File: src/rtl/alu_op_issuer.sv
// alu_op_issuer
// Request-side master for the ALU operand/opcode interface. Logical ALU
// commands arrive on a valid/ready request port and are buffered in a small
// FIFO. Each command is encoded into the ALU enable/opcode scheme and issued
// for exactly one cycle. The registered ALU result C is then captured and
// returned with the command tag on a valid/ready response port.
//
// Ports:
//   clk, rst_n                    clock, asynchronous active-low reset
//   req_valid/req_ready           request handshake (req_ready = FIFO not full)
//   req_opcode, req_a, req_b      logical opcode (0..8 legal) and signed operands
//   req_tag                       returned unchanged with the response
//   A, B, a_en, b_en, a_op, b_op  registered ALU operand/opcode drive
//   ALU_en                        registered ALU enable, high one cycle per command
//   C                             ALU registered result
//   rsp_valid/rsp_ready           response handshake
//   rsp_data, rsp_tag, rsp_err    captured C (0 on error), tag, illegal-opcode flag
//   busy                          FSM not idle or FIFO not empty
module alu_op_issuer #(
  parameter int DATA_WIDTH = 5,
  parameter int DEPTH      = 4,
  parameter int TAG_WIDTH  = 4
) (
  input  logic                  clk,
  input  logic                  rst_n,
  input  logic                  req_valid,
  output logic                  req_ready,
  input  logic [3:0]            req_opcode,
  input  logic [DATA_WIDTH-1:0] req_a,
  input  logic [DATA_WIDTH-1:0] req_b,
  input  logic [TAG_WIDTH-1:0]  req_tag,
  output logic [DATA_WIDTH-1:0] A,
  output logic [DATA_WIDTH-1:0] B,
  output logic                  a_en,
  output logic                  b_en,
  output logic [2:0]            a_op,
  output logic [1:0]            b_op,
  output logic                  ALU_en,
  input  logic [DATA_WIDTH:0]   C,
  output logic                  rsp_valid,
  input  logic                  rsp_ready,
  output logic [DATA_WIDTH:0]   rsp_data,
  output logic [TAG_WIDTH-1:0]  rsp_tag,
  output logic                  rsp_err,
  output logic                  busy
);

  localparam int PTR_W   = $clog2(DEPTH);
  localparam int CNT_W   = PTR_W + 1;
  localparam int ENTRY_W = 4 + 2 * DATA_WIDTH + TAG_WIDTH;

  typedef enum logic [1:0] {
    S_IDLE  = 2'd0,
    S_ISSUE = 2'd1,
    S_WAIT  = 2'd2,
    S_RESP  = 2'd3
  } state_t;

  // Encoded drive word: {legal, a_en, b_en, a_op[2:0], b_op[1:0]}.
  // The unused opcode group is always 0; illegal opcodes yield all zeros.
  function automatic logic [7:0] encode_op(input logic [3:0] op);
    logic [7:0] enc;
    case (op)
      4'd0:    enc = {1'b1, 1'b1, 1'b0, 3'd0, 2'd0}; // ADD
      4'd1:    enc = {1'b1, 1'b1, 1'b0, 3'd1, 2'd0}; // SUB
      4'd2:    enc = {1'b1, 1'b1, 1'b0, 3'd2, 2'd0}; // XOR
      4'd3:    enc = {1'b1, 1'b1, 1'b0, 3'd3, 2'd0}; // AND
      4'd4:    enc = {1'b1, 1'b1, 1'b0, 3'd5, 2'd0}; // OR
      4'd5:    enc = {1'b1, 1'b1, 1'b0, 3'd6, 2'd0}; // XNOR
      4'd6:    enc = {1'b1, 1'b0, 1'b1, 3'd0, 2'd0}; // NAND
      4'd7:    enc = {1'b1, 1'b1, 1'b1, 3'd0, 2'd2}; // DEC_A
      4'd8:    enc = {1'b1, 1'b1, 1'b1, 3'd0, 2'd3}; // INC2_B
      default: enc = 8'd0;
    endcase
    return enc;
  endfunction

  logic [ENTRY_W-1:0]    r_mem [DEPTH];
  logic [PTR_W-1:0]      r_wr_ptr;
  logic [PTR_W-1:0]      r_rd_ptr;
  logic [CNT_W-1:0]      r_count;
  state_t                r_state;
  logic [DATA_WIDTH-1:0] r_a;
  logic [DATA_WIDTH-1:0] r_b;
  logic                  r_a_en;
  logic                  r_b_en;
  logic [2:0]            r_a_op;
  logic [1:0]            r_b_op;
  logic                  r_alu_en;
  logic [TAG_WIDTH-1:0]  r_cur_tag;
  logic                  r_rsp_valid;
  logic [DATA_WIDTH:0]   r_rsp_data;
  logic [TAG_WIDTH-1:0]  r_rsp_tag;
  logic                  r_rsp_err;

  logic                  w_full;
  logic                  w_empty;
  logic                  w_push;
  logic                  w_pop;
  logic [ENTRY_W-1:0]    w_head;
  logic [3:0]            w_head_op;
  logic [DATA_WIDTH-1:0] w_head_a;
  logic [DATA_WIDTH-1:0] w_head_b;
  logic [TAG_WIDTH-1:0]  w_head_tag;
  logic [7:0]            w_enc;

  assign w_full  = (r_count == CNT_W'(DEPTH));
  assign w_empty = (r_count == {CNT_W{1'b0}});
  assign w_push  = req_valid && !w_full;
  // The FSM only looks at the FIFO while idle, so a pop is exactly "idle and non-empty".
  assign w_pop   = (r_state == S_IDLE) && !w_empty;

  assign w_head     = r_mem[r_rd_ptr];
  assign w_head_op  = w_head[ENTRY_W-1 -: 4];
  assign w_head_a   = w_head[TAG_WIDTH+2*DATA_WIDTH-1 -: DATA_WIDTH];
  assign w_head_b   = w_head[TAG_WIDTH+DATA_WIDTH-1 -: DATA_WIDTH];
  assign w_head_tag = w_head[TAG_WIDTH-1:0];
  assign w_enc      = encode_op(w_head_op);

  // FIFO storage write; contents need no reset because occupancy gates every read.
  always_ff @(posedge clk) begin
    if (w_push) begin
      r_mem[r_wr_ptr] <= {req_opcode, req_a, req_b, req_tag};
    end
  end

  // FIFO pointers and occupancy; pointers wrap naturally since DEPTH is a power of 2.
  always_ff @(posedge clk or negedge rst_n) begin
    if (!rst_n) begin
      r_wr_ptr <= {PTR_W{1'b0}};
      r_rd_ptr <= {PTR_W{1'b0}};
      r_count  <= {CNT_W{1'b0}};
    end else begin
      if (w_push) r_wr_ptr <= r_wr_ptr + PTR_W'(1);
      if (w_pop)  r_rd_ptr <= r_rd_ptr + PTR_W'(1);
      case ({w_push, w_pop})
        2'b10:   r_count <= r_count + CNT_W'(1);
        2'b01:   r_count <= r_count - CNT_W'(1);
        default: r_count <= r_count;
      endcase
    end
  end

  // Issue/response FSM with all drive and response outputs registered.
  always_ff @(posedge clk or negedge rst_n) begin
    if (!rst_n) begin
      r_state     <= S_IDLE;
      r_a         <= {DATA_WIDTH{1'b0}};
      r_b         <= {DATA_WIDTH{1'b0}};
      r_a_en      <= 1'b0;
      r_b_en      <= 1'b0;
      r_a_op      <= 3'd0;
      r_b_op      <= 2'd0;
      r_alu_en    <= 1'b0;
      r_cur_tag   <= {TAG_WIDTH{1'b0}};
      r_rsp_valid <= 1'b0;
      r_rsp_data  <= {(DATA_WIDTH+1){1'b0}};
      r_rsp_tag   <= {TAG_WIDTH{1'b0}};
      r_rsp_err   <= 1'b0;
    end else begin
      case (r_state)
        S_IDLE: begin
          if (!w_empty) begin
            if (w_enc[7]) begin
              r_a       <= w_head_a;
              r_b       <= w_head_b;
              r_a_en    <= w_enc[6];
              r_b_en    <= w_enc[5];
              r_a_op    <= w_enc[4:2];
              r_b_op    <= w_enc[1:0];
              r_cur_tag <= w_head_tag;
              r_alu_en  <= 1'b1;
              r_state   <= S_ISSUE;
            end else begin
              // Illegal opcode: never touches the ALU, reports straight away.
              r_rsp_tag   <= w_head_tag;
              r_rsp_err   <= 1'b1;
              r_rsp_data  <= {(DATA_WIDTH+1){1'b0}};
              r_rsp_valid <= 1'b1;
              r_state     <= S_RESP;
            end
          end
        end
        S_ISSUE: begin
          r_alu_en <= 1'b0;
          r_state  <= S_WAIT;
        end
        S_WAIT: begin
          // The ALU registered the operands at the end of ISSUE, so C is valid now.
          r_rsp_data  <= C;
          r_rsp_tag   <= r_cur_tag;
          r_rsp_err   <= 1'b0;
          r_rsp_valid <= 1'b1;
          r_state     <= S_RESP;
        end
        S_RESP: begin
          if (rsp_ready) begin
            r_rsp_valid <= 1'b0;
            r_state     <= S_IDLE;
          end
        end
        default: begin
          r_alu_en    <= 1'b0;
          r_rsp_valid <= 1'b0;
          r_state     <= S_IDLE;
        end
      endcase
    end
  end

  assign req_ready = !w_full;
  assign busy      = (r_state != S_IDLE) || !w_empty;
  assign A         = r_a;
  assign B         = r_b;
  assign a_en      = r_a_en;
  assign b_en      = r_b_en;
  assign a_op      = r_a_op;
  assign b_op      = r_b_op;
  assign ALU_en    = r_alu_en;
  assign rsp_valid = r_rsp_valid;
  assign rsp_data  = r_rsp_data;
  assign rsp_tag   = r_rsp_tag;
  assign rsp_err   = r_rsp_err;

endmodule
File: config.mk
export PLATFORM = ihp-sg13g2
export DESIGN_NAME = alu_op_issuer
export DESIGN_NICKNAME = d
export VERILOG_FILES = /design/src/rtl/alu_op_issuer.sv
export SDC_FILE = /design/constraint.sdc
export NUM_CORES = 1
export LEC_CHECK = 0
export BUFFER_PORTS_ARGS = -buffer_cell sg13g2_buf_2
export CAP_MARGIN = 10
export CORE_MARGIN = 22
export CORE_UTILIZATION = 50
export CTS_BUF_LIST = sg13g2_buf_2
export DETAILED_ROUTE_END_ITERATION = 10
export PLACE_DENSITY = 0.75
export SYNTH_ARGS = -nofsm -noshare
export SYNTH_HDL_FRONTEND = slang
export SYNTH_SLANG_ARGS = --single-unit
File: constraint.sdc
create_clock -name clk -period 1.2 [get_ports clk]
set_input_delay 0.12 -clock clk [delete_from_list [all_inputs] [get_ports clk]]
set_output_delay 0.12 -clock clk [all_outputs]
set_load 0.01 [all_outputs]
==> results of run 1 <==
-- power breakdown --
group | internal, mW | total [mW] | switching, mW
Clock | 0.830 | 1.84 | 1.01
Sequential | 7.85 | 8.60 | 0.752
Combinational | 2.90 | 4.80 | 1.89
Total | 11.6 | 15.2 | 3.65
-- through the flow --
stage / power (mW) / area [um^2]
4_1_cts: 15.2 / 11300
5_1_grt: 16.0 / 11400
3_5_place_dp: 13.3 / 10300
3_3_place_gp: 13.2 / 10300
6_report: 15.2 / 11400
2_1_floorplan: 12.1 / 9720
-- final cells by class --
type / count / share of cell area [%]
Sequential cell: 115 / 49.5
Timing Repair Buffer: 136 / 12.6
Tie cell: 72 / 4.59
Multi-Input combinational cell: 195 / 28.1
Clock buffer: 49 / 3.90
Clock inverter: 13 / 0.621
Inverter: 15 / 0.717
-- cells by family (layout without fill, tap and decap cells) --
| group | count (synthesis) | count (layout) | synth area share [%] |
|---|---|---|---|
| xor+xnor | 7 | 7 | 1.10 |
| buf+inv | 35 | 213 | 4.04 |
| mux | 106 | 106 | 24.8 |
| flops | 115 | 115 | 61.2 |
| simple gates | 50 | 50 | 4.99 |
| other cells | 1 | 72 | 0.0789 |
| compound gates | 32 | 32 | 3.76 |
-- path summary, 6_finish.rpt --
| check | start | to | slack (ns) | cells past startpoint |
|---|---|---|---|---|
| setup / recovery | r_rd_ptr[0] | rsp_tag[3] | -0.009 | 6 |
| hold / removal | rst_n | b_op[0] | 0.05 | 2 |
| setup reg to reg | r_rd_ptr[0] | rsp_tag[3] | -0.009 | 6 |
| hold reg to reg | a_en | a_en | 0.29 | 2 |
| max in group asynchronous | rst_n | A[0] | 0.90 | 2 |
| min in group clk | rsp_ready | r_state[0] | 0.25 | 3 |
-- cells in the mapped netlist (all sizes together) --
cell type / n
nand2: 14
nor4: 1
a22oi: 5
a21oi: 11
dfrbpq: 115
buf: 20
xnor2: 4
tiehi: 1
a21o: 4
nand3: 5
o21ai: 12
nor3: 4
xor2: 3
mux2: 88
nand3b: 2
nor2b: 8
nand2b: 2
inv: 15
or2: 2
nor2: 12
mux4: 18
-- critical path, delay by kind of cell (launching register included) --
family | cells | cell delay (ns)
and+or+nand+nor | 3 | 0.37
muxes | 1 | 0.30
DFF | 1 | 0.26
buffers and inverters | 1 | 0.11
AOI/OAI and AO/OA | 1 | 0.04
-- state kept, by name (all words and copies together) (netlist names) --
signal,count
A,5
ALU_en,1
B,5
a_en,1
a_op,3
b_en,1
b_op,2
r_count,3
r_cur_tag,4
r_mem,72
r_rd_ptr,2
r_state,2
r_wr_ptr,2
rsp_data,6
rsp_err,1
rsp_tag,4
rsp_valid,1
-- routing by layer --
metal / vias up / global-route usage, % / share of wire [%] / wire length [um]
Metal4: 0 / 0.0714 / 0.94 / 145
Metal2: 1500 / 16.1 / 53 / 8160
Metal1: 1747 / - / - / -
Metal5: - / 0 / 0 / 0
Metal3: 21 / 11.3 / 46 / 7190
-- what timing repair did --
action                                  4_1_cts  5_1_grt
setup buffers                                 2        4
hold buffers                                 26        0
hold endpoints to repair                     83        0
gates resized for setup                       3       18
endpoints found under the setup margin       23      106
pin swaps                                     1        7
==> results.cfg, run 1 <==
[place]
dpl.cell_count = 501
hpwlAfterDp_um = 11200
dp_slack_ns = -0.0153
routabilityCongestion = 0.489
io_buffers = 59

[clocking]
clock_latency_ns = 0.41
clkTransAtPathRegs_ns = 0.05
root_buffer = buf_2
cts_buffer_depth = 3
cts_tree = done
htreeDepth = 5
clkSinkCount = 115
cts_made_buffers = 49

[min_path]
hp-class = primary input to asynchronous set/reset pin

[yosys]
yosysTopAreaCell = dfrbpq_1
syn_area_um2 = 9200
synth.distinct_cells = 27
synth_top_area_share_pct = 61.2
syn_area_per_cell_um2 = 26.6
ys_ff_latch = 115
synth_cells = 346
synth-seq-area-share_pct = 61.2
ys_warn_count = 1
synth_area_leaders = dfrbpq_1 61%, mux2_1 17%, mux4_1 7.5%

[final_layout]
fin_cells = 595
final_util_pct = 63.6
final_common_cell = buf_2
final_cell_mix = 121 x buf_2, 114 x dfrbpq_1, 88 x mux2_1, 72 x tiehi
final.fill_count = 840
multi_input_area_um2 = 3200
regArea_um2 = 5640
drive_gt1_share_pct = 24.9
antenna_cells = 0
layout.nets = 612
area_growth_pct = 23.8

[global_route]
grt_pass1_wl_um = 24300
grt_max_degree = 17
track_usage_pct = 6.74
first_global_vias = 3654
antenna_found_initial = 0
grt_overflow_total = 0

[floorplan]
core-area_um2 = 17900
dieArea_um2 = 32300
rows = 35
die_width_um = 180
boundaryPins = 60
num_tap_cells = 0
start_util_pct = 51.4
chipHeight_um = 180

[worst_setup_path]
max_stage_delay_ns = 0.30
crit_chain = mux4_1 > nor4_2 > nor3_2 > buf_4 > nor2_1 > a21oi_2
arrival_ns = 1.50
cpMaxStageDelayCell = mux4_1
crit_path_start_kind = flop
endpoint_kind = flop
required_ns = 1.49
path_class = flop to flop
critPathMaxFanout = 7

[route]
wl_um = 15500
drc = 0
wl_per_cell_um = 26.0
firstDrtPassIters = 4
routed_via_density = 5.49
via_count = 3268
antenna_left = 0
drt_iter0_drc = 83

[timing]
tightest_slew_ns = 0.391
finalSetupViolations = 6
skew_ns = 0.0216
fmax_ghz = 0.827
hold_viol = 0
finalMaxSlewViolations = 0
rsz0062_at_grt = true
tns_ns = -0.0278
worst_slack_ns = -0.00929
period_share_pct = 101
drv_fanout = 1
hold_slack_ns = 0.0543
min_period_ns = 1.21
slew_headroom_pct = 84.4

[power_and_ir_drop]
leakagePower_nw = 487
ir_drop_v = 0.0158
powerDensity_nw_per_um2 = 1340

[status]
violations = fanout limit, setup timing
status = finished with violations

[flow_run]
maxCapViolations = 0
(Power assumes the default switching activity.)
==> inputs of run 2 (changes only) <==
--- a/config.mk
+++ b/config.mk
@@ -5,12 +5,14 @@
 export SDC_FILE = /design/constraint.sdc
 export NUM_CORES = 1
 export LEC_CHECK = 0
+export ABC_AREA = 1
 export BUFFER_PORTS_ARGS = -buffer_cell sg13g2_buf_2
 export CAP_MARGIN = 10
 export CORE_MARGIN = 22
 export CORE_UTILIZATION = 50
 export CTS_BUF_LIST = sg13g2_buf_2
 export DETAILED_ROUTE_END_ITERATION = 10
+export GPL_TIMING_DRIVEN = 0
 export PLACE_DENSITY = 0.75
 export SYNTH_ARGS = -nofsm -noshare
 export SYNTH_HDL_FRONTEND = slang
==> run 2 against run 1 <==
Against the previous run:
- largest cell class unchanged
- cell count increased by 51%
- register-to-register slack worse by 0.16 ns
- wire length increased by 42%
- worst setup slack got worse by 0.16 ns
- the flow still finishes with violations (fanout limit, setup timing)
- non-clock buffer count grew 62
- critical path depth up 8
- via count grew 53%
- clock power about the same
==> results.cfg, run 2 <==
[flow_run]
maxCapViolations = 0

[timing]
rsz0062_at_grt = true
hold_slack_ns = 0.259
min_period_ns = 1.37
finalMaxSlewViolations = 0
fmax_ghz = 0.731
period_share_pct = 114
drv_fanout = 1
worst_slack_ns = -0.167
tightest_slew_ns = 0.239
skew_ns = 0.0185
hold_viol = 0
slew_headroom_pct = 90.5
finalSetupViolations = 33

[yosys]
synth_cells = 600
yosysTopAreaCell = dfrbpq_1
synth_top_area_share_pct = 57.3
syn_area_per_cell_um2 = 16.4
synth.distinct_cells = 29
synth-seq-area-share_pct = 57.3
synth_ff_type = dfrbpq_1
yosysMostFrequentCell = nand2_1
syn_area_um2 = 9840
synthTopCellsByCount = 144 x nand2_1, 132 x o21ai_1, 115 x dfrbpq_1
ys_ff_latch = 115
ys_warn_count = 1
synth_area_leaders = dfrbpq_1 57%, o21ai_1 12%, nand2_1 11%

[floorplan]
die_width_um = 184
num_tap_cells = 0
dieArea_um2 = 33900
boundaryPins = 60
rows = 36
core-area_um2 = 19100
chipHeight_um = 184
start_util_pct = 51.6

[global_route]
grt_max_degree = 17
grt_overflow_total = 0
grt_pass1_wl_um = 33700
antenna_found_initial = 0
track_usage_pct = 8.78
first_global_vias = 5042

[worst_setup_path]
crit_path_start_kind = flop
arrival_ns = 1.65
required_ns = 1.49
path_class = flop to flop
endpoint_kind = flop
r2r_cells = 14
critPathMaxFanout = 8

[clocking]
clkTransAtPathRegs_ns = 0.05
cts_buffer_depth = 3
clock_latency_ns = 0.41
clkSinkCount = 115
root_buffer = buf_2
cts_tree = done
htreeDepth = 5
cts_made_buffers = 49

[final_layout]
area_growth_pct = 32.9
regArea_um2 = 5640
final.fill_count = 921
final_common_cell = o21ai_1
regMostFlops = r_mem
largest_reg_flops = 72
final_cell_mix = 132 x o21ai_1, 119 x nand2_1, 117 x buf_2, 109 x dfrbpq_1, 76 x inv_1
layout.nets = 915
design_area_um2 = 13100
multi_input_area_um2 = 3350
drive_gt1_share_pct = 25.6
antenna_cells = 0

[place]
hpwlAfterDp_um = 15600
place_area_um2 = 11200
routabilityCongestion = 0.510
io_buffers = 59

[route]
drt_iter0_drc = 272
routed_via_density = 5.57
via_count = 5003
antenna_left = 0
wl_per_cell_um = 24.4
wl_um = 21900
drc = 0
firstDrtPassIters = 4

[min_path]
hp-class = primary input to flop
worstHoldPathCells = 4

[status]
violations = fanout limit, setup timing
status = finished with violations

[power_and_ir_drop]
powerDensity_nw_per_um2 = 1260
ir_drop_v = 0.0303
leakagePower_nw = 467
-- run 2: cell types whose count changed after synthesis, moves of 5 or more --
cell     delta
buf_8       +7
mux2_1     -88
nand2_2    +10
inv_1      +51
nor2_2      +5
a21oi_2     -5
nand2_1   +130
nor2_1     +18
mux4_1     -18
buf_4       +5
a21oi_1    +21
o21ai_1   +120
-- run 2: per-layer routing --
metal / wire length, um / track usage [%] / vias to the layer above
Metal4: 1240 / 0.414 / 8
Metal5: 48 / 0 / -
Metal2: 11400 / 22.6 / 2288
Metal1: - / - / 2531
Metal3: 9200 / 13.2 / 176
-- run 2: what timing repair did --
action,in CTS,in global routing
setup buffers,29,15
gates resized for setup,109,21
endpoints found under the setup margin,110,93
pin swaps,16,8
gates cloned,0,0
hold buffers,27,0
hold endpoints to repair,83,0
-- run 2: path summary, 6_finish.rpt --
path	startpoint	endpoint	slack (ns)
hold / removal	C[0]	rsp_data[0]	0.26
max in group asynchronous	rst_n	a_en	0.19
min in group asynchronous	rst_n	B[4]	0.27
setup reg to reg	r_rd_ptr[0]	A[2]	-0.17
hold reg to reg	rsp_tag[1]	rsp_tag[1]	0.29
setup / recovery	r_rd_ptr[0]	A[2]	-0.17
-- run 2: stage by stage --
stage                     worst slack (ns)  total power, mW  instances  utilization, %  setup TNS [ns]
final                               -0.167             16.4        898            68.6           -3.74
after global routing                -0.222             17.3        898            68.6           -6.03
after CTS                           -0.132             16.2        886            67.8           -3.10
after detailed placement            -0.787             13.2        770            58.6          -49.44
after global placement              -0.184             12.7        730            57.1           -2.21
after floorplan                     0.0770             11.4        671               -               0
-- run 2: kinds of logic (layout without fill, tap and decap cells) --
logic type                Yosys count  in the layout  share of synthesized area (%)
and+or+nand+nor                   211            211                           16.7
xor gates and xnor gates            4              4                          0.590
other                               1             72                         0.0738
buffers and inverters             102            329                           9.78
DFF                               115            115                           57.3
AOI/OAI and AO/OA                 167            167                           15.6
-- run 2: critical path, cell delays in order (launching register included) --
cell,delay (ns)
dfrbpq_2,0.22
buf_8,0.10
buf_16,0.08
nand2_2,0.03
nand2_1,0.06
nor2_2,0.06
nor2_2,0.06
nor2_2,0.06
nand2_2,0.10
a21oi_2,0.10
buf_8,0.11
buf_1,0.09
buf_8,0.08
nand2_1,0.05
o21ai_1,0.04
-- run 2: final cells by class --
cell class | instances | share of cell area, %
Timing Repair Buffer | 166 | 15.9
Clock inverter | 13 | 0.541
Buffer | 32 | 4.32
Inverter | 69 | 3.09
Tie cell | 72 | 4.00
Sequential cell | 115 | 43.2
Multi-Input combinational cell | 382 | 25.6
Clock buffer | 49 | 3.40
-- run 2: report_power, final --
part / switching, mW / internal, mW
clock network: 1.02 / 0.831
logic: 3.36 / 2.96
registers: 0.635 / 7.62
==> inputs of run 3 (changes only) <==
--- a/config.mk
+++ b/config.mk
@@ -9,11 +9,10 @@
 export BUFFER_PORTS_ARGS = -buffer_cell sg13g2_buf_2
 export CAP_MARGIN = 10
 export CORE_MARGIN = 22
-export CORE_UTILIZATION = 50
+export CORE_UTILIZATION = 40
 export CTS_BUF_LIST = sg13g2_buf_2
 export DETAILED_ROUTE_END_ITERATION = 10
 export GPL_TIMING_DRIVEN = 0
-export PLACE_DENSITY = 0.75
 export SYNTH_ARGS = -nofsm -noshare
 export SYNTH_HDL_FRONTEND = slang
 export SYNTH_SLANG_ARGS = --single-unit
==> run 3 against run 2 <==
Against the previous run:
- the run still ends with fanout limit, setup timing unresolved
- fmax is 1.7% lower
- power increased by 1.2%
- design area grew 0.79%
- hold slack improved by 0.0021 ns
- critical endpoint is now a_op[2]
- largest cell class unchanged
- largest power group unchanged
- highest routed layer is now Metal4
==> results.cfg, run 3 (synthesis gave the netlist of run 2 again) <==
[timing]
slew_headroom_pct = 89.6
hold_viol = 0
period_share_pct = 116
finalMaxSlewViolations = 0
skew_ns = 0.0310
rsz0062_at_grt = true
min_period_ns = 1.39
tns_ns = -4.46
drv_fanout = 1
worst_slack_ns = -0.190
fmax_ghz = 0.719
finalSetupViolations = 33
tightest_slew_ns = 0.262

[power_and_ir_drop]
ir_drop_v = 0.0237
cell_internal_pwr_mw = 11.5
p_sw_mw = 5.12
powerDensity_nw_per_um2 = 1260
switching_share_pct = 30.8
clkPwrFrac_pct = 11.6
leakagePower_nw = 779
p_comb_share_pct = 38.9
power_mw = 16.6
seqPwrFrac_pct = 49.6

[worst_setup_path]
required_ns = 1.51
path_class = flop to flop
endpoint = a_op[2]
r2r-end = a_op[2]
rr_startpoint = r_rd_ptr[0]
r2r_setup_slack_ns = -0.19
crit_path_start_kind = flop
endpoint_kind = flop
critPathMaxFanout = 8
r2r_cells = 13
crit_chain = inv_4 > buf_4 > nand2_1 > nor2b_2 > nor2_2 > nor2_2 > nand2_2 > a21oi_2 > buf_8 > buf_8 > buf_16 > inv_8 > a21o_1
startpoint = r_rd_ptr[0]
cpMaxStageDelayCell = dfrbpq_2
max_stage_delay_ns = 0.23
arrival_ns = 1.70

[clocking]
htreeDepth = 5
cts_buffer_depth = 3
clock_latency_ns = 0.44
clkTransAtPathRegs_ns = 0.05
cts_tree = done
clkSinkCount = 115
cts_made_buffers = 49
root_buffer = buf_2

[global_route]
grt_pass1_wl_um = 34000
grt_overflow_total = 0
first_global_vias = 4966
grt_max_degree = 17
track_usage_pct = 7.57
antenna_found_initial = 0

[status]
status = finished with violations
violations = fanout limit, setup timing

[floorplan]
chipHeight_um = 201
start_util_pct = 40.6
num_tap_cells = 0
die_width_um = 201
core-area_um2 = 24300
rows = 41
dieArea_um2 = 40300
boundaryPins = 60

[route]
antenna_left = 0
wl_um = 22500
wl_per_cell_um = 25.1
drt_iter0_drc = 259
routed_via_density = 5.32
firstDrtPassIters = 4
via_count = 4768
drc = 0

[place]
io_buffers = 59
dp_slack_ns = -0.818
place_area_um2 = 11200
hpwlAfterDp_um = 15800
routabilityCongestion = 0.491

[flow_run]
maxCapViolations = 0

[final_layout]
regMostFlops = r_mem
largest_reg_flops = 72
area_growth_pct = 34.0
final_common_cell = o21ai_1
final_cell_mix = 132 x o21ai_1, 117 x nand2_1, 114 x buf_2, 110 x dfrbpq_1, 76 x inv_1
layout.nets = 913
antenna_cells = 0
design_area_um2 = 13200
drive_gt1_share_pct = 26.0

[min_path]
hp-class = primary input to flop
==> run 3: cell count changes in the layout (fill, tap and decap cells not counted), moves of 2 or more <==
cell     change
nand2_2      +2
nand2_1      -2
buf_4        -7
buf_8        +8
buf_2        -3
==> run 3: final cells by class <==
type	instances	area, um^2
plain buffers	32	573
clock buffers	49	445
inverters	69	415
flip-flops and latches	115	5640
repair buffers	164	2130
multi-input cells	382	3380
tie cells	72	523
fillers	1361	11100
clock inverters	13	70.8
==> run 3: worst min-delay path by stage <==
stage | slack (ns) | cells after the start | end | start
after detailed placement | 0.28 | 2 | rsp_valid | rsp_valid
final | 0.26 | 4 | rsp_data[5] | C[5]
after global routing | 0.20 | 4 | rsp_data[5] | C[5]
after floorplan | 0.22 | 0 | ALU_en | rst_n
after global placement | 0.28 | 2 | r_mem[2][15] | r_mem[2][15]
after CTS | 0.24 | 4 | rsp_data[1] | C[1]
==> run 3: worst max-delay path, delay by kind of cell, from the launching register on <==
kind | cells | cell delay [ns]
flops | 1 | 0.23
buf+inv | 6 | 0.41
simple gates | 5 | 0.42
compound gates | 2 | 0.21
==> run 3: what timing repair did <==
action | CTS | global route
gates cloned | 0 | 0
hold endpoints to repair | 83 | 0
gates resized for setup | 105 | 36
setup endpoints to repair | 110 | 97
pin swaps | 17 | 14
hold buffers | 27 | 0
setup buffers | 29 | 12
==> run 3: power by group through the flow <==
stage | combinational (mW) | sequential (mW) | clock, mW
global placement | 4.58 | 8.19 | 0
detailed placement | 4.94 | 8.25 | 0
finish | 6.46 | 8.24 | 1.92
global route | 7.08 | 8.35 | 2.14
CTS | 6.09 | 8.22 | 1.91
floorplan | 3.19 | 8.19 | 0
==> run 3: per-layer routing <==
metal	routed length (um)	global-route usage, %	vias to the layer above
Metal3	9490	11.5	104
Metal2	12100	19.4	2136
Metal5	0	0	-
Metal1	-	-	2528
Metal4	876	0.370	0
==> run 3: metrics by stage <==
step	hold slack, ns	std cells	util, %
finish	0.262	896	54.3
global route	0.202	896	54.3
global placement	0.276	730	44.9
CTS	0.238	887	53.3
detailed placement	0.280	770	46.1
floorplan	0.217	671	-
